## config.mk

```make
export PLATFORM = asap7
export DESIGN_NAME = tdc_therm_decoder
export DESIGN_NICKNAME = d
export VERILOG_FILES = /design/src/rtl/tdc_therm_decoder.sv
export SDC_FILE = /design/constraint.sdc
export NUM_CORES = 1
export LEC_CHECK = 0
export BUFFER_PORTS_ARGS = -buffer_cell BUFx4_ASAP7_75t_R
export CAP_MARGIN = 20
export CORE_MARGIN = 1.2
export CORE_UTILIZATION = 51
export CORNER = BC
export DETAILED_ROUTE_END_ITERATION = 8
export HOLD_SLACK_MARGIN = 12.0
export PLACE_DENSITY = 0.8
export SYNTH_ARGS = -nofsm -noshare
export SYNTH_HDL_FRONTEND = slang
export SYNTH_SLANG_ARGS = --single-unit
```

## constraint.sdc

```tcl
# times in ps, capacitances in fF
create_clock -name clk -period 722 [get_ports clk]
set_input_delay 108.3 -clock clk [delete_from_list [all_inputs] [get_ports clk]]
set_output_delay 108.3 -clock clk [all_outputs]
set_load 2 [all_outputs]
```

## src/rtl/tdc_therm_decoder.sv

```systemverilog
// Thermometer-to-binary fine-time decoder for a 400-tap TDC delay line, fixed 4-stage latency.
// Optional majority bubble filter on the sampled code: define TDC_BUBBLE_FIX_EN.
module tdc_therm_decoder #(
    parameter int unsigned TAP_NUM  = 400,
    parameter int unsigned SEG_W    = 20,
    parameter int unsigned CODE_W   = 9,
    parameter int unsigned DEAD_CYC = 2
) (
    input  logic               clk,
    input  logic               rst_n,
    input  logic [TAP_NUM-1:0] step_data,
    input  logic               arm_en,
    output logic [CODE_W-1:0]  fine_code,
    output logic               fine_valid,
    output logic               range_err,
    output logic               hit_drop,
    output logic               busy
);

    localparam int unsigned NSEG   = TAP_NUM / SEG_W;
    localparam int unsigned SEG_CW = $clog2(SEG_W + 1);
    localparam int unsigned ZCNT_W = $clog2(DEAD_CYC + 1);

    typedef enum logic [1:0] {
        IDLE  = 2'd0,
        ARMED = 2'd1,
        BUSY  = 2'd2
    } state_t;

    state_t              state_q, state_d;
    logic [ZCNT_W-1:0]   zcnt_q, zcnt_d;
    logic [TAP_NUM-1:0]  s1_data;
    logic                prev_tap0;
    logic [TAP_NUM-1:0]  s2_data;
    logic [TAP_NUM-1:0]  filt_c;
    logic                hit_c, hit_acc_c, hit_drop_c;
    logic                hit_acc2, hit_acc3;
    logic [SEG_CW-1:0]   seg_cnt_c [NSEG];
    logic [SEG_CW-1:0]   s3_cnt [NSEG];
    logic [CODE_W-1:0]   sum_c;

    assign hit_c = s1_data[0] & ~prev_tap0;

    // Bubble filter: 3-tap majority, end taps passed through
    always_comb begin
        filt_c = s1_data;
`ifdef TDC_BUBBLE_FIX_EN
        for (int i = 1; i < int'(TAP_NUM) - 1; i++) begin
            filt_c[i] = (s1_data[i-1] & s1_data[i]) | (s1_data[i] & s1_data[i+1]) |
                        (s1_data[i-1] & s1_data[i+1]);
        end
`endif
    end

    // FSM next state; evaluated on S1 data
    always_comb begin
        state_d    = state_q;
        zcnt_d     = zcnt_q;
        hit_acc_c  = 1'b0;
        hit_drop_c = 1'b0;
        case (state_q)
            IDLE: begin
                if (arm_en) state_d = ARMED;
            end
            ARMED: begin
                if (hit_c) begin
                    hit_acc_c = 1'b1;
                    state_d   = BUSY;
                    zcnt_d    = '0;
                end
            end
            BUSY: begin
                if (hit_c) begin
                    hit_drop_c = 1'b1;
                    zcnt_d     = '0;
                end else if (s1_data[0]) begin
                    zcnt_d = '0;
                end else if (zcnt_q == ZCNT_W'(DEAD_CYC - 1)) begin
                    zcnt_d  = '0;
                    state_d = ARMED;
                end else begin
                    zcnt_d = zcnt_q + 1'b1;
                end
            end
            default: state_d = IDLE;
        endcase
        if (!arm_en) state_d = IDLE;
    end

    always_ff @(posedge clk or negedge rst_n) begin
        if (!rst_n) begin
            state_q  <= IDLE;
            zcnt_q   <= '0;
            busy     <= 1'b0;
            hit_drop <= 1'b0;
            hit_acc2 <= 1'b0;
        end else begin
            state_q  <= state_d;
            zcnt_q   <= zcnt_d;
            busy     <= (state_d == BUSY);
            hit_drop <= hit_drop_c;
            hit_acc2 <= hit_acc_c;
        end
    end

    // First-level segment popcounts on S2 data
    always_comb begin
        for (int s = 0; s < int'(NSEG); s++) begin
            seg_cnt_c[s] = '0;
            for (int b = 0; b < int'(SEG_W); b++) begin
                seg_cnt_c[s] = seg_cnt_c[s] + SEG_CW'(s2_data[s*int'(SEG_W) + b]);
            end
        end
    end

    always_comb begin
        sum_c = '0;
        for (int s = 0; s < int'(NSEG); s++) begin
            sum_c = sum_c + CODE_W'(s3_cnt[s]);
        end
    end

    // Data pipeline S1..S4
    always_ff @(posedge clk or negedge rst_n) begin
        if (!rst_n) begin
            s1_data    <= '0;
            prev_tap0  <= 1'b0;
            s2_data    <= '0;
            hit_acc3   <= 1'b0;
            for (int s = 0; s < int'(NSEG); s++) s3_cnt[s] <= '0;
            fine_code  <= '0;
            fine_valid <= 1'b0;
            range_err  <= 1'b0;
        end else begin
            s1_data    <= step_data;
            prev_tap0  <= s1_data[0];
            s2_data    <= filt_c;
            hit_acc3   <= hit_acc2;
            for (int s = 0; s < int'(NSEG); s++) s3_cnt[s] <= seg_cnt_c[s];
            fine_valid <= hit_acc3;
            if (hit_acc3) begin
                fine_code <= sum_c;
                range_err <= (sum_c == CODE_W'(TAP_NUM));
            end
        end
    end

endmodule
```

==> flow_summary_export.csv, run 1 <==
group,metric,value,unit
status,run_status,"complete, but fails checks",
status,failed_checks,"slew limit",
routing,drc,0,
clock_tree,htreeDepth,2,
sta,finalSetupViolCount,0,
critical_path,timing.critical_path.from,"s3_cnt[16]",
routing,route.final.wire_length,8142,um
final_layout,synthToLayoutAreaGrowth,21.70,%
synthesis,postSynthRegisterBits,918,
global_routing,groute.usage.overall,0.08805,
sta,fin_crit,632.0,ps
synthesis,synth.top_cell.area_share,0.6794,
sta,fin_skew,9.999,ps
clock_tree,cts_hold_buf,0,
global_routing,vias_in_the_first_global_route,24850,
place,place.port_buffers,415,
synthesis,synth_top_cells_by_area,"DFFASRHQNx1, FAx1, INVx1, XNOR2x2, XOR2x2",
routing,drt_iter0_drc,838,
synthesis,synth_cells,2664,
critical_path,arrival_time_at_the_worst_endpoint,694,ps
die,die-area,1162,um^2
clock_tree,worst_skew_pair.late_latency,80,ps
routing,drt_first_pass_iters,4,
final_layout,design.final.nets,4804,
clock_tree,postcts_setup_bufs,0,
clock_tree,cts.sink_count,918,
worst_hold_path,worstHoldStart,"filt_c[35]",
die,floorplan.io_pins,416,
die,floorplan.initialDensity,0.5168,
synthesis,synth_common_cells,"INVx1, DFFASRHQNx1, FAx1, XNOR2x2, OA21x2",
worst_hold_path,hold_class,"reg2reg",
synthesis,synth-warning-count,1,
clock_tree,post_cts.resized_instances,0,
clock_tree,maximum_root_to_sink_buffer_count,3,
critical_path,timing.critical_path.fanout_max,4,
synthesis,async_reset_ff_frac,1.000,
critical_path,crit_path_start_kind,"register",
global_routing,grt_max_degree,143,
die,fp.dieW,34.09,um
synthesis,synth_area,512.2,um^2
clock_tree,cts_tree,"built",
synthesis,synthMostInstantiatedCell,"INVx1",
final_layout,drive_above_1_share,0.1858,
run,max-cap-violations,0,
routing,routed-via-count,24770,
routing,post_detailed_route_wirelength_per_cell,1.861,um
sta,measured_slew_at_the_worst_slew_check_pin,325.8,ps
place,gp_routability_congestion,0.5486,
sta,unrepaired_setup_endpoints_after_global_routing,"false",
die,die_height,34.09,um
critical_path,critical_path_type,"reg2reg",
routing,routed_via_density,5.660,
sta,timing_hold_violations_final,0,
final_layout,nFillCells,4278,
synthesis,yosys.area.top_type,"DFFASRHQNx1",
global_routing,globalRoute.totalOverflow,0,
clock_tree,clock_root_buffer,"BUFx8",
global_routing,first_pass_grt_wire_length,12920,um
place,dp_hpwl,6698,um
sta,finalMaxSlewViolations,22,
synthesis,ys_types,32,
sta,maxSlewHeadroom,-0.01811,
synthesis,synth_seq_area_share,0.6794,
routing,ant_nets,0,
critical_path,worst_setup_path_end_kind,"register",
synthesis,post_synth_top_flop,"DFFASRHQNx1",
sta,fin_crit_sh,0.8753,
clock_tree,cts_inserted_buffers,44,
clock_tree,path_clk_slew,17,ps
die,row_count,116,
synthesis,average_cell_area_after_synthesis,0.1923,um^2
critical_path,required,784,ps
critical_path,reg2reg_from,"s3_cnt[16]",
die,coreArea,991.1,um^2
sta,max_freq,1.582,GHz
sta,fin_setup_tns,0,ps
final_layout,num_antenna_cells,0,
state kept, by name (all words and copies together) (netlist names):
name / cells
busy: 1
filt_c: 400
fine_code: 9
fine_valid: 1
hit_acc2: 1
hit_acc3: 1
hit_drop: 1
range_err: 1
s2_data: 400
s3_cnt: 100
state_q: 1
zcnt_q: 2
placed cells by master (no fill, tap or decap), types with 6 or more instances in the layout:
| cell | n |
|---|---|
| AND2x2 | 34 |
| AOI22x1 | 9 |
| INVx5 | 6 |
| TIEHIx1 | 918 |
| BUFx12 | 6 |
| AO22x1 | 6 |
| AND3x1 | 16 |
| XOR2x2 | 41 |
| MAJx2 | 9 |
| BUFx8 | 10 |
| DFFASRHQNx1 | 918 |
| XNOR2x2 | 98 |
| OR2x2 | 10 |
| INVx3 | 7 |
| OA21x2 | 53 |
| INVx1 | 977 |
| NAND2x1 | 27 |
| NOR2x1 | 36 |
| AO21x1 | 42 |
| BUFx16f | 40 |
| BUFx4 | 414 |
| FAx1 | 352 |
layer usage:
metal  up-vias  GRT usage  wire length, um
M7           -          0                0
M6           0          0                0
M5           0    0.02930              453
M4         315    0.02724             1061
M3        1490     0.1852             4280
M2       14550     0.1945             2346
M1        8410          -                -
worst paths after layout:
kind,end,slack [ps],cells after the start
max,range_err,90,19
min,s2_data[35],23,1
min in group asynchronous,filt_c[140],25,1
min reg2reg,s2_data[35],23,1
max in group asynchronous,s2_data[162],440,3
max reg2reg,range_err,90,19
critical path, cell delays in order (launching register included):
cell         delay (ps)
DFFASRHQNx1          40
INVx1                12
FAx1                 48
FAx1                 53
FAx1                 56
FAx1                 55
FAx1                 60
INVx1                17
AND3x1               26
FAx1                 57
INVx1                14
FAx1                 25
MAJx2                25
MAJx2                22
OA21x2               17
OA21x2               16
OAI22x1               9
XNOR2x2              23
AND4x1               20
AO32x1               18
stage by stage:
step | util | cells | cell area, um^2 | hold slack (ps) | worst slack, ps
global placement | 0.6096 | 4293 | 604.2 | 30.88 | 108.0
floorplan | - | 3581 | 552.3 | 30.83 | 137.8
detailed placement | 0.6096 | 4293 | 604.2 | 31.05 | 98.51
finish | 0.6289 | 4376 | 623.3 | 22.62 | 90.04
global route | 0.6289 | 4376 | 623.3 | 18.75 | 66.23
CTS | 0.6285 | 4375 | 622.9 | 22.51 | 93.64
cell type report:
| cell class | instances | area [um^2] | area share |
|---|---|---|---|
| tap | 291 | 8.486 | 0.01361 |
| tie | 918 | 40.15 | 0.06442 |
| clock buffer | 59 | 16.04 | 0.02573 |
| inverter | 977 | 42.73 | 0.06856 |
| multi-input combinational | 765 | 121.2 | 0.1945 |
| timing repair buffer | 425 | 44.00 | 0.07059 |
| sequential | 918 | 348.0 | 0.5583 |
| clock inverter | 23 | 2.712 | 0.004351 |
cell families (layout without fill, tap and decap cells):
family | count (synthesis) | in the layout | synth area share
other cells | 1 | 918 | 0.00008539
fa+ha+maj | 361 | 361 | 0.1426
compound gates | 125 | 125 | 0.02593
simple gates | 139 | 139 | 0.02428
flops | 918 | 918 | 0.6794
xor+xnor | 140 | 140 | 0.04386
buf+inv | 980 | 1484 | 0.08386
Power of run 1 is left out: the tool's default activity adds up to more than one toggle a clock period on the data nets, which glitch-free logic cannot reach.
==> run 2, diff against run 1 <==
Settings changed: PLACE_DENSITY 0.8 to 0.72.
==> run 2 against run 1 <==
  * The run now ends clean
  * Hold slack got worse by 0.53 ps
  * Maximum frequency increased by 2.3%
  * Utilization rose by 0.19 points
  * Register-to-register slack improved by 15 ps
  * Sequential cell count unchanged
  * Wire length down 1.1%
  * Critical path depth is the same
  * Count of clock-buffer cells in the layout is 5 higher
  * Setup slack better by 15 ps
  * Sequential share of layout area shrank 0.17 points
  * First-iteration DRC count down 7.9%
  * Final area is 0.30% higher
==> flow_summary_export.csv, run 2 (synthesized netlist as in run 1, its figures left out) <==
group,metric,value,unit
clock_tree,postcts_setup_bufs,0,
die,fp.dieW,34.09,um
critical_path,cp_num_buf_inv,3,
routing,routed-via-count,24800,
die,die-area,1162,um^2
place,gp_routability_congestion,0.5646,
clock_tree,cts_tree,"built",
final_layout,nFillCells,4626,
global_routing,globalRoute.totalOverflow,0,
clock_tree,maximum_root_to_sink_buffer_count,3,
routing,drt_first_pass_iters,5,
critical_path,worst_setup_path_end_kind,"register",
critical_path,timing.critical_path.fanout_max,4,
routing,drc,0,
critical_path,crit_path_cell_trace,"FAx1 > FAx1 > INVx1 > FAx1 > FAx1 > FAx1 > INVx1 > AND3x1 > FAx1 > INVx1 > FAx1 > MAJx2 > MAJx2 > OA21x2 > OA21x2 > OAI22x1 > XNOR2x2 > AND4x1 > AO32x1",
sta,maxSlewHeadroom,0.2999,
routing,post_detailed_route_wirelength_per_cell,1.837,um
routing,drt_iter0_drc,772,
die,floorplan.io_pins,416,
clock_tree,cts_inserted_buffers,46,
run,max-cap-violations,0,
final_layout,design.final.nets,4809,
critical_path,arrival_time_at_the_worst_endpoint,681,ps
worst_hold_path,hold_class,"reg2reg",
place,place.port_buffers,415,
clock_tree,worst_skew_pair.late_latency,80,ps
critical_path,critical_path.most_common_cell,"FAx1",
sta,fin_crit_sh,0.8552,
sta,fin_crit,617.5,ps
clock_tree,path_clk_slew,19,ps
final_layout,synthToLayoutAreaGrowth,22.06,%
die,row_count,116,
global_routing,first_pass_grt_wire_length,12730,um
global_routing,vias_in_the_first_global_route,24420,
sta,unrepaired_setup_endpoints_after_global_routing,"false",
sta,finalMaxSlewViolations,0,
final_layout,final_common_cell,"INVx1",
sta,max_freq,1.620,GHz
global_routing,groute.usage.overall,0.08661,
sta,fin_skew,9.775,ps
sta,fin_setup_tns,0,ps
routing,ant_nets,0,
critical_path,slowest_stage,"FAx1",
clock_tree,cts.sink_count,918,
final_layout,drive_above_1_share,0.1870,
global_routing,grt_max_degree,153,
final_layout,num_antenna_cells,0,
sta,finalSetupViolCount,0,
die,floorplan.initialDensity,0.5168,
clock_tree,post_cts.resized_instances,0,
critical_path,crit_path_start_kind,"register",
clock_tree,clock_root_buffer,"BUFx8",
critical_path,cp_top_family,"adder cells",
status,run_status,"completed",
die,coreArea,991.1,um^2
sta,timing_hold_violations_final,0,
place,dp_hpwl,6615,um
critical_path,required,786,ps
die,die_height,34.09,um
sta,measured_slew_at_the_worst_slew_check_pin,224.0,ps
clock_tree,cts_hold_buf,0,
routing,route.final.wire_length,8050,um
critical_path,crit_path_max_incr_delay,60,ps
critical_path,critical_path_type,"reg2reg",
clock_tree,htreeDepth,2,
final_layout,mostFrequentLayoutCells,"INVx1, DFFASRHQNx1, TIEHIx1",
routing,routed_via_density,5.660,
## run 2: final timing paths
check,start,end,slack (ps),cells after the start
hold reg to reg,filt_c[29],s2_data[29],22,1
hold / removal,filt_c[29],s2_data[29],22,1
max in group asynchronous,rst_n,filt_c[321],476,3
setup / recovery,s3_cnt[36],range_err,105,19
setup reg to reg,s3_cnt[36],range_err,105,19
min in group asynchronous,rst_n,filt_c[399],34,1
## run 2: layout make-up
| cell class | count | area (um^2) | share of cell area |
|---|---|---|---|
| sequential | 918 | 348.0 | 0.5566 |
| clock buffer | 64 | 17.53 | 0.02803 |
| timing repair buffer | 428 | 44.44 | 0.07108 |
| multi-input combinational | 765 | 121.2 | 0.1939 |
| inverter | 977 | 42.73 | 0.06835 |
| tap | 291 | 8.486 | 0.01357 |
| tie | 918 | 40.15 | 0.06423 |
| clock inverter | 21 | 2.639 | 0.004221 |
## run 2: metal layers
metal / wire length [um] / GRT usage
M2: 2457 / 0.1942
M3: 4197 / 0.1804
M4: 981 / 0.02922
M5: 413 / 0.02570
M6: 0 / 0
M7: 0 / 0
## run 2: per-stage QoR
stage	utilization	instances	setup WS, ps	hold WS (ps)	cell area (um^2)
6_report	0.6308	4382	104.5	22.09	625.2
5_1_grt	0.6308	4382	73.64	21.80	625.2
4_1_cts	0.6300	4380	97.05	22.17	624.4
3_5_place_dp	0.6097	4295	102.9	31.05	604.3
3_3_place_gp	0.6097	4295	108.2	30.87	604.3
2_1_floorplan	-	3581	137.8	30.83	552.3
Power of run 2 is left out for the same reason.
==> run 3, diff against run 2 <==
Settings changed: CTS_BUF_LIST set to BUFx2_ASAP7_75t_R BUFx4_ASAP7_75t_R BUFx8_ASAP7_75t_R.
Clock period 722 ps to 790 ps, I/O delays scaled along.
==> run 3 against run 2 <==
  * The flow now finishes with violations (slew limit)
  * Utilization rose by 0.58 points
  * Non-clock buffer count fell by 3
  * First-iteration DRC count rose by 5.7%
  * Die area did not move
  * Critical path depth did not move
  * Final cell count rose by 2.2%
  * Maximum frequency fell by 0.86%
  * Critical endpoint unchanged
==> flow_summary_export.csv, run 3 (synthesized netlist as in run 1, its figures left out) <==
group,metric,value,unit
routing,route.final.wire_length,8090,um
final_layout,sequential_standard_cell_area,348.0,um^2
critical_path,cp_top_family,"adder cells",
place,postPlaceCellArea,604.1,um^2
clock_tree,cts_tree,"built",
final_layout,synthToLayoutAreaGrowth,23.19,%
clock_tree,cts.sink_count,918,
sta,measured_slew_at_the_worst_slew_check_pin,350.2,ps
sta,finalSetupViolCount,0,
die,die_height,34.09,um
final_layout,num_antenna_cells,0,
global_routing,vias_in_the_first_global_route,24920,
global_routing,m3_routing_resource_usage_after_global_routing,0.1769,
sta,fin_crit_sh,0.7884,
critical_path,crit_path_max_incr_delay,62,ps
place,gp_routability_congestion,0.5668,
routing,drc,0,
die,coreArea,991.1,um^2
final_layout,nFillCells,4735,
global_routing,grt.busiest_layer,"M2",
place,place.port_buffers,415,
place,dp_hpwl,6556,um
final_layout,drive_above_1_share,0.2054,
critical_path,critical_path_type,"reg2reg",
critical_path,worst_setup_path_end_kind,"register",
clock_tree,path_clk_slew,12,ps
sta,finalMaxSlewViolations,53,
global_routing,globalRoute.totalOverflow,0,
routing,drt_first_pass_iters,4,
global_routing,grt_max_degree,182,
die,die-area,1162,um^2
clock_tree,cts_inserted_buffers,101,
die,floorplan.io_pins,416,
run,max-cap-violations,0,
die,floorplan.initialDensity,0.5168,
final_layout,mostFrequentLayoutCells,"INVx1, DFFASRHQNx1, TIEHIx1",
critical_path,timing.critical_path.from,"s3_cnt[21]",
global_routing,groute.usage.overall,0.08791,
worst_hold_path,hold_class,"reg2reg",
routing,post_detailed_route_wirelength_per_cell,1.807,um
die,row_count,116,
sta,timing_hold_violations_final,0,
clock_tree,htreeDepth,3,
clock_tree,maximum_root_to_sink_buffer_count,3,
global_routing,m2_usage,0.1937,
sta,fin_skew,6.136,ps
worst_hold_path,worstHoldStart,"filt_c[112]",
clock_tree,post_cts.resized_instances,0,
final_layout,final_common_cell,"INVx1",
sta,maxSlewHeadroom,-0.09430,
routing,wl_m2,2443,um
sta,finalHoldWorstSlack,26.70,ps
routing,ant_nets,0,
critical_path,required,850,ps
critical_path,crit_path_start_kind,"register",
die,fp.dieW,34.09,um
routing,drt_iter0_drc,816,
clock_tree,clock_root_buffer,"BUFx8",
routing,routed-via-count,25050,
clock_tree,worst_skew_pair.late_latency,75,ps
status,failed_checks,"slew limit",
routing,routed_via_density,5.595,
critical_path,arrival_time_at_the_worst_endpoint,683,ps
critical_path,crit_path_cell_trace,"INVx1 > FAx1 > FAx1 > FAx1 > FAx1 > FAx1 > INVx1 > AND3x1 > FAx1 > INVx1 > FAx1 > MAJx2 > MAJx2 > OA21x2 > OA21x2 > OAI22x1 > XNOR2x2 > AND4x1 > AO32x1",
routing,m3_wirelength,4104,um
global_routing,first_pass_grt_wire_length,12920,um
global_routing,m4_usage,0.03443,
sta,fin_setup_tns,0,ps
status,run_status,"complete, but fails checks",
critical_path,critical_path.most_common_cell,"FAx1",
clock_tree,cts_hold_buf,0,
clock_tree,postcts_setup_bufs,0,
sta,unrepaired_setup_endpoints_after_global_routing,"false",
final_layout,multi_input_comb_area,121.2,um^2
critical_path,timing.critical_path.fanout_max,4,
final_layout,post-route-util,0.6367,
final_layout,design.final.nets,4861,
sta,fin_crit,622.8,ps
final_layout,final_area,631.0,um^2
critical_path,slowest_stage,"FAx1",
critical_path,cp_num_buf_inv,3,
sta,max_freq,1.606,GHz
critical_path,reg2reg_from,"s3_cnt[21]",
routing,wl_m4,1058,um
==> run 3: cell count changes in the layout (fill, tap and decap cells not counted), sizes merged <==
cell / previous run / this run
INV: 995 / 994
CKINVDC: 3 / 0
BUF: 492 / 591
==> run 3: worst paths after layout <==
check | to | depth (start not counted) | slack, ps
max | range_err | 19 | 167
min | s2_data[112] | 1 | 27
max reg2reg | range_err | 19 | 167
min reg2reg | s2_data[112] | 1 | 27
max in group asynchronous | s2_data[305] | 4 | 455
min in group asynchronous | s2_data[353] | 1 | 41
==> run 3: layout make-up <==
type                    count  share of cell area
flip-flops and latches    918              0.5515
repair buffers            425             0.07001
tie cells                 918             0.06364
clock inverters            17            0.001825
inverters                 977             0.06773
clock buffers             166             0.03972
multi-input cells         765              0.1921
well taps                 291             0.01345
==> run 3: metrics by stage <==
step                      cells  setup slack [ps]
after floorplan            3581             205.8
after global placement     4292             177.5
after detailed placement   4292             167.2
after CTS                  4475             164.3
after global routing       4477             142.3
final                      4477             167.2
==> run 3: routing by layer <==
layer,part of all wire,vias up
M6,0,0
M2,0.30,14580
M4,0.13,373
M5,0.060,2
M1,-,8565
M7,0,-
M3,0.51,1526
Power of run 3 is left out for the same reason.
